===== src/rtl/pd_dw_nr_pwr_acc_pkg.sv =====
// pd_dw_nr_pkg: shared defaults and helpers for the NR power-detect path
package pd_dw_nr_pkg;
  localparam int PD_NUM_CH = 4;
  localparam int PD_IQ_W = 16;
  localparam int PD_ACC_W = 48;
  localparam int PD_NUM_SYM = 280;
  function automatic int clog2(input int n);
    int r;
    r = 0;
    while ((1 << r) < n) r++;
    return r;
  endfunction
  function automatic logic [63:0] sat_lim(input int w);
    return (64'd1 << w) - 64'd1;
  endfunction
endpackage


===== src/rtl/pd_dw_nr_pwr_acc_if.sv =====
// pd_dw_nr_pwr_acc_if: sample input and result-RAM write port of the power accumulator
interface pd_dw_nr_pwr_acc_if
  import pd_dw_nr_pkg::*;
#(
  parameter int NUM_CH = PD_NUM_CH,
  parameter int IQ_W = PD_IQ_W,
  parameter int ACC_W = PD_ACC_W,
  parameter int NUM_SYM = PD_NUM_SYM
);
  localparam int CH_W = clog2(NUM_CH) > 1 ? clog2(NUM_CH) : 1;
  localparam int SYM_W = clog2(NUM_SYM);
  logic i_fram;
  logic i_vld;
  logic i_last;
  logic [2*IQ_W-1:0] i_data;
  logic i_avg_en;
  logic [4:0] i_log2n;
  logic o_we;
  logic [SYM_W+CH_W-1:0] o_addr;
  logic [ACC_W-1:0] o_din;
  logic o_ovf;
  modport master (output i_fram, i_vld, i_last, i_data, i_avg_en, i_log2n, input o_we, o_addr, o_din, o_ovf);
  modport slave (input i_fram, i_vld, i_last, i_data, i_avg_en, i_log2n, output o_we, o_addr, o_din, o_ovf);
endinterface


===== src/rtl/pd_dw_nr_pwr_acc_sq_sum.sv =====
// pd_dw_nr_sq_sum: two-stage I^2+Q^2 with valid/ch/last/fram sideband
module pd_dw_nr_sq_sum #(
  parameter int IQ_W = 16,
  parameter int CH_W = 2
) (
  input  logic sys_clk,
  input  logic sys_rst_n,
  input  logic vld,
  input  logic fram,
  input  logic last,
  input  logic [CH_W-1:0] ch,
  input  logic [2*IQ_W-1:0] data,
  output logic p_vld,
  output logic p_fram,
  output logic p_last,
  output logic [CH_W-1:0] p_ch,
  output logic [2*IQ_W-1:0] p
);
  logic signed [2*IQ_W-1:0] i_x, q_x;
  logic [2*IQ_W-1:0] ii, qq;
  logic s1_vld, s1_fram, s1_last;
  logic [CH_W-1:0] s1_ch;
  assign i_x = {{IQ_W{data[2*IQ_W-1]}}, data[2*IQ_W-1:IQ_W]};
  assign q_x = {{IQ_W{data[IQ_W-1]}}, data[IQ_W-1:0]};
  always_ff @(posedge sys_clk or negedge sys_rst_n)
    if (!sys_rst_n) begin
      {s1_vld, s1_fram, s1_last, s1_ch, ii, qq} <= '0;
      {p_vld, p_fram, p_last, p_ch, p} <= '0;
    end else begin
      {s1_vld, s1_fram, s1_last, s1_ch} <= {vld, fram, last, ch};
      ii <= i_x * i_x;
      qq <= q_x * q_x;
      {p_vld, p_fram, p_last, p_ch} <= {s1_vld, s1_fram, s1_last, s1_ch};
      p <= ii + qq;
    end
endmodule


===== src/rtl/pd_dw_nr_pwr_acc.sv =====
// pd_dw_nr_pwr_acc: per-channel I^2+Q^2 accumulation over a symbol, one saturated
// (optionally averaged) result per channel per symbol written at {sym, ch}
module pd_dw_nr_pwr_acc
  import pd_dw_nr_pkg::*;
#(
  parameter int NUM_CH = PD_NUM_CH,
  parameter int IQ_W = PD_IQ_W,
  parameter int ACC_W = PD_ACC_W,
  parameter int NUM_SYM = PD_NUM_SYM
) (
  input logic sys_clk,
  input logic sys_rst_n,
  pd_dw_nr_pwr_acc_if.slave bus
);
  localparam int CH_W = clog2(NUM_CH) > 1 ? clog2(NUM_CH) : 1;
  localparam int SYM_W = clog2(NUM_SYM);
  localparam logic [CH_W-1:0] CH_LAST = CH_W'(NUM_CH - 1);
  localparam logic [SYM_W-1:0] SYM_LAST = SYM_W'(NUM_SYM - 1);
  localparam logic [ACC_W-1:0] LIM = ACC_W'(sat_lim(ACC_W));
  logic [CH_W-1:0] ch_cnt, ch_tag, p_ch, s3_ch;
  logic [SYM_W-1:0] sym_cnt, sym_out;
  logic p_vld, p_fram, p_last, s3_vld, s3_fram, s3_last;
  logic [2*IQ_W-1:0] p, s3_p;
  logic [ACC_W-1:0] acc [NUM_CH];
  logic [ACC_W-1:0] base, acc_new;
  logic [ACC_W:0] sum;
  logic sat, emit;
  // a frame-start sample is always channel 0, whatever the counter says
  assign ch_tag = bus.i_fram ? '0 : ch_cnt;
  always_ff @(posedge sys_clk or negedge sys_rst_n)
    if (!sys_rst_n) ch_cnt <= '0;
    else if (bus.i_vld) ch_cnt <= ch_tag == CH_LAST ? '0 : ch_tag + CH_W'(1);
  pd_dw_nr_sq_sum #(.IQ_W(IQ_W), .CH_W(CH_W)) u_sq_sum (
    .sys_clk(sys_clk), .sys_rst_n(sys_rst_n),
    .vld(bus.i_vld), .fram(bus.i_fram), .last(bus.i_last), .ch(ch_tag), .data(bus.i_data),
    .p_vld(p_vld), .p_fram(p_fram), .p_last(p_last), .p_ch(p_ch), .p(p)
  );
  always_ff @(posedge sys_clk or negedge sys_rst_n)
    if (!sys_rst_n) {s3_vld, s3_fram, s3_last, s3_ch, s3_p} <= '0;
    else {s3_vld, s3_fram, s3_last, s3_ch, s3_p} <= {p_vld, p_fram, p_last, p_ch, p};
  assign base = s3_fram ? '0 : acc[s3_ch];
  assign sum = {1'b0, base} + {{(ACC_W+1-2*IQ_W){1'b0}}, s3_p};
  assign sat = sum[ACC_W];
  assign acc_new = sat ? LIM : sum[ACC_W-1:0];
  assign emit = s3_vld & s3_last;
  assign sym_out = s3_fram ? '0 : sym_cnt;
  always_ff @(posedge sys_clk or negedge sys_rst_n)
    if (!sys_rst_n) begin
      for (int k = 0; k < NUM_CH; k++) acc[k] <= '0;
      sym_cnt <= '0;
    end else if (s3_vld) begin
      for (int k = 0; k < NUM_CH; k++)
        if (k == int'(s3_ch)) acc[k] <= s3_last ? '0 : acc_new;
        else if (s3_fram) acc[k] <= '0;
      sym_cnt <= emit && s3_ch == CH_LAST ? (sym_out == SYM_LAST ? '0 : sym_out + SYM_W'(1)) : sym_out;
    end
  always_ff @(posedge sys_clk or negedge sys_rst_n)
    if (!sys_rst_n) begin
      bus.o_we <= 1'b0;
      bus.o_addr <= '0;
      bus.o_din <= '0;
      bus.o_ovf <= 1'b0;
    end else begin
      bus.o_we <= emit;
      if (emit) bus.o_addr <= {sym_out, s3_ch};
      if (emit) bus.o_din <= bus.i_avg_en ? acc_new >> bus.i_log2n : acc_new;
      if (s3_vld) bus.o_ovf <= (bus.o_ovf & ~s3_fram) | sat;
    end
endmodule

===== src/flat_wrapper.sv =====
// flat-port wrapper written by rule: the top's interface ports become plain ports
module pd_dw_nr_pwr_acc_flat import pd_dw_nr_pkg::*;
#(
  parameter int NUM_CH = PD_NUM_CH,
  parameter int IQ_W = PD_IQ_W,
  parameter int ACC_W = PD_ACC_W,
  parameter int NUM_SYM = PD_NUM_SYM
)
  (sys_clk, sys_rst_n, bus_i_fram, bus_i_vld, bus_i_last, bus_i_data, bus_i_avg_en, bus_i_log2n, bus_o_we, bus_o_addr, bus_o_din, bus_o_ovf);
  pd_dw_nr_pwr_acc_if #(.NUM_CH(NUM_CH), .IQ_W(IQ_W), .ACC_W(ACC_W), .NUM_SYM(NUM_SYM)) bus_i ();
  input logic sys_clk;
  input logic sys_rst_n;
  input wire logic [$bits(bus_i.i_fram)-1:0] bus_i_fram;
  input wire logic [$bits(bus_i.i_vld)-1:0] bus_i_vld;
  input wire logic [$bits(bus_i.i_last)-1:0] bus_i_last;
  input wire logic [$bits(bus_i.i_data)-1:0] bus_i_data;
  input wire logic [$bits(bus_i.i_avg_en)-1:0] bus_i_avg_en;
  input wire logic [$bits(bus_i.i_log2n)-1:0] bus_i_log2n;
  output wire logic [$bits(bus_i.o_we)-1:0] bus_o_we;
  output wire logic [$bits(bus_i.o_addr)-1:0] bus_o_addr;
  output wire logic [$bits(bus_i.o_din)-1:0] bus_o_din;
  output wire logic [$bits(bus_i.o_ovf)-1:0] bus_o_ovf;
  assign bus_i.i_fram = bus_i_fram;
  assign bus_i.i_vld = bus_i_vld;
  assign bus_i.i_last = bus_i_last;
  assign bus_i.i_data = bus_i_data;
  assign bus_i.i_avg_en = bus_i_avg_en;
  assign bus_i.i_log2n = bus_i_log2n;
  assign bus_o_we = bus_i.o_we;
  assign bus_o_addr = bus_i.o_addr;
  assign bus_o_din = bus_i.o_din;
  assign bus_o_ovf = bus_i.o_ovf;
  pd_dw_nr_pwr_acc #(.NUM_CH(NUM_CH), .IQ_W(IQ_W), .ACC_W(ACC_W), .NUM_SYM(NUM_SYM)) u_core (.sys_clk(sys_clk), .sys_rst_n(sys_rst_n), .bus(bus_i));
endmodule

===== config.mk =====
export PLATFORM = asap7
export DESIGN_NAME = pd_dw_nr_pwr_acc_flat
export DESIGN_NICKNAME = d
export VERILOG_FILES = /design/src/rtl/pd_dw_nr_pwr_acc_pkg.sv /design/src/rtl/pd_dw_nr_pwr_acc_if.sv /design/src/rtl/pd_dw_nr_pwr_acc_sq_sum.sv /design/src/rtl/pd_dw_nr_pwr_acc.sv /design/src/flat_wrapper.sv
export SDC_FILE = /design/constraint.sdc
export NUM_CORES = 2
export LEC_CHECK = 0
export BUFFER_PORTS_ARGS = -buffer_cell BUFx2_ASAP7_75t_R
export CAP_MARGIN = 40
export CORE_MARGIN = 1.2
export CORE_UTILIZATION = 25
export CORNER = WC
export DETAILED_ROUTE_END_ITERATION = 10
export SLEW_MARGIN = 20
export SYNTH_ARGS = -nofsm -noshare
export SYNTH_HDL_FRONTEND = slang
export SYNTH_SLANG_ARGS = --single-unit

===== constraint.sdc =====
# times in ps, capacitances in fF
create_clock -name sys_clk -period 4600 [get_ports sys_clk]
set_input_delay 460 -clock sys_clk [delete_from_list [all_inputs] [get_ports sys_clk]]
set_output_delay 460 -clock sys_clk [all_outputs]
set_load 2 [all_outputs]

# Word level (Yosys, flattened, before mapping)
# Index checks and enable logic that the tools add are counted.
classes:
  addsub: 4
  mul: 2
  magnitude_cmp: 1
  n_eq_ne: 6
  shifts: 1
  n_mux: 17
  bitwise_logic: 5
  n_reduce_logical: 10
ops:
  columns: ["cell", "count"]
  rows:
  - ["two-way mux 48 bit", 11]
  - ["binary-select mux 48 bit (select 2 bit)", 1]
  - ["multiplier 16 x 16 -> 32 bit", 2]
  - ["adder 48 x 32 -> 49 bit", 1]
  - [">> shifter 48 x 5 -> 48 bit", 1]
  - ["adder 32 bit", 1]
  - ["two-way mux 9 bit", 3]
  - ["adder 9 x 1 -> 9 bit (second input constant)", 1]
  - ["== test 9 bit (second input constant)", 1]
  - ["AND reduction 2 bit", 4]
  - ["nonzero test 2 bit", 4]
  - ["== test 2 bit (first input constant)", 2]
  - ["== test 2 bit (second input constant)", 2]
  - ["two-way mux 2 bit", 2]
  - [">= comparator 3 bit (second input constant)", 1]
  - ["NOT 2 -> 3 bit", 1]
  - ["adder 2 x 1 -> 2 bit (second input constant)", 1]
  - ["AND 1 bit", 2]
  - ["== test 1 x 2 -> 1 bit (first input constant)", 1]
  - ["zero test 2 bit", 1]
  - ["logical AND 1 bit", 1]
  - ["NOT 1 bit", 1]
  - ["OR 1 bit", 1]
totals:
  register_bits: 407
  input_bits: 43
  output_inout_bits: 61
  wordCells: 72

# Longest topological paths before layout
logic_depth:
  depth_word: 9
  ltp_mapped: 34
  depth_no_buf: 31

# Cells and area by module
# A second synthesis with hierarchy kept.
unflattened:
  cells_unflattened: 5374
  area_unflattened_um2: 684.312
modules_own_cells:
  columns: ["mod", "n_inst", "cells_each", "area_per_inst_um2", "seq_area_each_um2"]
  rows:
  - ["pd_dw_nr_pwr_acc", 1, 2898, 381.165, 114.103]
  - ["pd_dw_nr_sq_sum", 1, 2476, 303.147, 39.424]

# Worst setup path after synthesis
# No wires, ideal clock.
synth_path:
  path_type: "input-to-reg"
  start: "input bus_i_data[23]"
  end: "register u_core.u_sq_sum.ii[30]"
  setup_time_ps: 34.2
  arrival_time_ps: 2127.7
  required_ps: 4565.8
  slack_ps: 2438.1
  stages: 31
  path_buffers: 3
  path_cell_list: "BUFx2 -> BUFx2 -> BUFx2 -> NAND2x1 -> FAx1 -> OA21x2 -> FAx1 -> INVx1 -> FAx1 -> INVx1 -> FAx1 -> INVx1 -> FAx1 -> OA211x2 -> AO21x1 -> OR3x1 -> AO221x1 -> AO221x1 -> OA211x2 -> OA222x2 -> OA211x2 -> AO221x1 -> MAJx2 -> MAJx2 -> MAJx2 -> MAJx2 -> MAJx2 -> MAJx2 -> MAJx2 -> MAJx2 -> XNOR2x2"
synth_between:
  elab_chain_len: 1
synth_rtl:
  columns: ["element", "line", "text"]
  rows:
  - ["start: declaration", "flat_wrapper.sv:16", "input wire logic [$bits(bus_i.i_data)-1:0] bus_i_data;"]
  - ["multiplier 16 x 16 -> 32 bit", "pd_dw_nr_pwr_acc_sq_sum.sv:31", "ii <= i_x * i_x;"]
  - ["end signal: assignment", "pd_dw_nr_pwr_acc_sq_sum.sv:31", null]
  - ["end: declaration", "pd_dw_nr_pwr_acc_sq_sum.sv:20", "logic [2*IQ_W-1:0] ii, qq;"]
# Every way passes these cells.
# A chain may end at the register's enable or synchronous reset.

# Worst setup path in the final report
# Ends and elaborated chain as after synthesis.

==> impl_metrics.env <==
export IMPL_drv_slew=0
export IMPL_fmax_mhz=472
export IMPL_fin_crit_sh_pct=46.1
export IMPL_drt_vias_per_instance=7.67
export IMPL_endpoint_kind="register"
export IMPL_sw_frac_of_total_pct=42.6
export IMPL_syn_cell_area_sq_um=645
export IMPL_power_switching_uw=448
export IMPL_die_w_microns=53.2
export IMPL_rsz0062_at_grt="no"
export IMPL_p_clk_share_pct=7.1
export IMPL_die_y_microns=53.2
export IMPL_drive_gt1_share_pct=33.9
export IMPL_n_antenna_cell=0
export IMPL_crit_family="adder cells"
export IMPL_total_power_mw=1.05
export IMPL_path_max_fanout=28
export IMPL_wl_m4_microns=1560
export IMPL_p_per_area_mw_per_mm2=1540
export IMPL_rr_worst_depth=21
export IMPL_ys_seq_elements=405
export IMPL_worst_slew_pin_slew_ps=269
export IMPL_grt_max_degree=84
export IMPL_status="complete, no violations"
export IMPL_r2r_end="u_core.bus.o_din[6]"
export IMPL_start_util_pct=25.2
export IMPL_synthTopCellsByArea="DFFASRHQNx1 24%, FAx1 11%, XNOR2x2 8.6%, AND2x2 5.8%, INVx1 5.5%"
export IMPL_cellInternalPower_uw=597
export IMPL_ys_warn_count=1
export IMPL_min_path_cells=1
export IMPL_grtUsageTotal_pct=6.39
export IMPL_cts_buffer_depth=3
export IMPL_combPwrFrac_pct=79.8
export IMPL_drt_total_wl_microns=15500
export IMPL_hold_buffers=0
export IMPL_synth_cells=5088
export IMPL_clock_latency_ps=122
export IMPL_required_ps=4684
export IMPL_place_hpwl_microns=11800
export IMPL_yosysSeqAreaShare_pct=23.8
export IMPL_dp_cells=5908
export IMPL_port_buffer_count=103
export IMPL_finalCriticalPeriod_ps=2120
export IMPL_slew_headroom_pct=15.8
export IMPL_cts_root_buffer="BUFx16f"
export IMPL_hold_path_class="register to register"
export IMPL_cpMostUsedCell="MAJx2"
export IMPL_post_cts_resized=0
export IMPL_nets=5766
export IMPL_total_leakage_power_nw=6700
export IMPL_gp_congestion=0.607
export IMPL_worst_setup_path_type="primary input to register"
export IMPL_vdd_ir_drop_worst_mv=1.27
export IMPL_grt_first_pass_wirelength_microns=23500
export IMPL_grt_overflow=0
export IMPL_yosysMostFrequentCell="INVx1"
export IMPL_design_core_area_sq_mm=0.00256
export IMPL_hold_end="u_core.s3_p[22]"
export IMPL_grt_pass1_vias=40900
export IMPL_dr_pass1_iters=4
export IMPL_finalSetupTns_ps=0
export IMPL_layoutNonFillerInstCount=5960
export IMPL_r2r_setup_slack_ps=3053
export IMPL_timing_final_ws_setup_ps=2480
export IMPL_dr_wl_m3_microns=7760
export IMPL_cap_violations=0
export IMPL_cts_clk_slew_worst_paths_ps=24
export IMPL_yosysTopAreaCellShare_pct=23.8
export IMPL_synth_flop_cell="DFFASRHQNx1"
export IMPL_die_area_sq_mm=0.00283
export IMPL_seqPwrFrac_pct=13.1
export IMPL_io_pins=104
export IMPL_routed_via_count=45700
export IMPL_syn_area_per_cell_sq_um=0.127
export IMPL_synth_cell_types=47
export IMPL_synthToLayoutAreaGrowth_pct=5.84
export IMPL_arrival_ps=2204
export IMPL_reg2reg_from="u_core.s3_ch[1]"
export IMPL_drt_wirelength_per_cell_microns=2.60
export IMPL_ant_nets=0
export IMPL_dp_worst_setup_slack_ps=2350
export IMPL_yosys_area_top_type="DFFASRHQNx1"
export IMPL_path_buf_inv=4
export IMPL_routedLengthm2_microns=5960
export IMPL_hold_viol_final=0
export IMPL_synthTopCellsByCount="809 x INVx1, 424 x AND2x2, 405 x DFFASRHQNx1"
export IMPL_htree_levels=1
export IMPL_drt_iter0_markers=1250
export IMPL_start_kind="primary input"
export IMPL_async_flop_share_pct=100
export IMPL_setup_viol=0
export IMPL_cts_sinks=405
export IMPL_cts_buffers=24
export IMPL_slowest_stage="FAx1"
export IMPL_critPathMaxStageDelay_ps=172
export IMPL_drcViolationCount=0
export IMPL_hp_start="u_core.u_sq_sum.p[22]"
export IMPL_cts_tree="built"
export IMPL_post_cts_repair_setup_buffers=0
export IMPL_rows=187
export IMPL_fin_skew_ps=14.0
==> layout make-up <==
class	instances	area [sq um]
timing repair buffer	172	14.8
tie	406	17.8
clock buffer	34	11.5
clock inverter	6	1.05
sequential	405	154
fill	11200	1880
multi-input combinational	3563	432
tap	563	16.4
inverter	811	35.6
==> logic make-up after synthesis <==
| family | count (synthesis) | synth area share (%) |
|---|---|---|
| XOR/XNOR | 493 | 12.3 |
| buffers and inverters | 1118 | 9.22 |
| AND/OR/NAND/NOR | 1379 | 19.2 |
| other | 2 | 0.0136 |
| adder cells (fa/ha/maj) | 502 | 14.1 |
| flip-flops | 405 | 23.8 |
| AO/OA/AOI/OAI | 1189 | 21.4 |
==> how the worst max path moves through the flow <==
stage                              start                     end  slack (ps)  cells after the start
after global placement    bus_i_data[23]  u_core.u_sq_sum.ii[30]        2304                     29
after global routing      bus_i_data[23]  u_core.u_sq_sum.ii[30]        2411                     29
after detailed placement  bus_i_data[23]  u_core.u_sq_sum.ii[30]        2350                     29
final                     bus_i_data[23]  u_core.u_sq_sum.ii[30]        2480                     29
after CTS                 bus_i_data[23]  u_core.u_sq_sum.ii[30]        2484                     29
after floorplan           bus_i_data[23]  u_core.u_sq_sum.ii[30]        2438                     31
==> cell usage in the layout (no fill, tap or decap), types with 42 or more instances in the layout <==
master	n
NAND2x1	265
AOI21x1	62
XOR2x2	146
OA211x2	184
AND3x1	131
INVx1	803
AO32x1	42
AND2x2	424
OR2x2	113
BUFx2	141
OA21x2	170
NOR2x1	125
DFFASRHQNx1	405
FAx1	340
OR3x1	252
XNOR2x2	346
TIEHIx1	405
OAI21x1	260
AO21x1	261
MAJx2	162
==> metal layers <==
metal | GRT usage (%) | share of wire [%]
M7 | 0 | 0
M4 | 1.43 | 10
M2 | 15.7 | 38
M6 | 0 | 0.0065
M3 | 13.2 | 50
M5 | 0.590 | 1.4
==> per-stage QoR <==
step | utilization, % | cell area (sq um) | hold WS, ps
global placement | 26.1 | 668 | 67.4
detailed placement | 26.1 | 668 | 67.6
global route | 26.7 | 683 | 64.1
floorplan | - | 663 | 67.2
CTS | 26.6 | 680 | 63.9
finish | 26.7 | 683 | 59.6
==> power groups by stage <==
stage / combinational, mW / sequential (mW) / clock (mW)
floorplan: 0.746 / 0.131 / 0
CTS: 0.842 / 0.138 / 0.0757
global route: 0.880 / 0.140 / 0.0784
finish: 0.838 / 0.138 / 0.0749
detailed placement: 0.840 / 0.139 / 0
global placement: 0.833 / 0.139 / 0
==> registers in the layout, indices dropped and copies added, names as in the netlist, 2 cells and up <==
register,flops
u_core.u_sq_sum.p,32
u_core.u_sq_sum.ii,31
u_core.u_sq_sum.qq,31
u_core.bus.o_din,48
u_core.ch_cnt,2
u_core.sym_cnt,9
u_core.acc,192
u_core.s3_p,32
u_core.s3_ch,2
u_core.bus.o_addr,11
u_core.u_sq_sum.p_ch,2
u_core.u_sq_sum.s1_ch,2
Power figures use the tool's default switching activity.
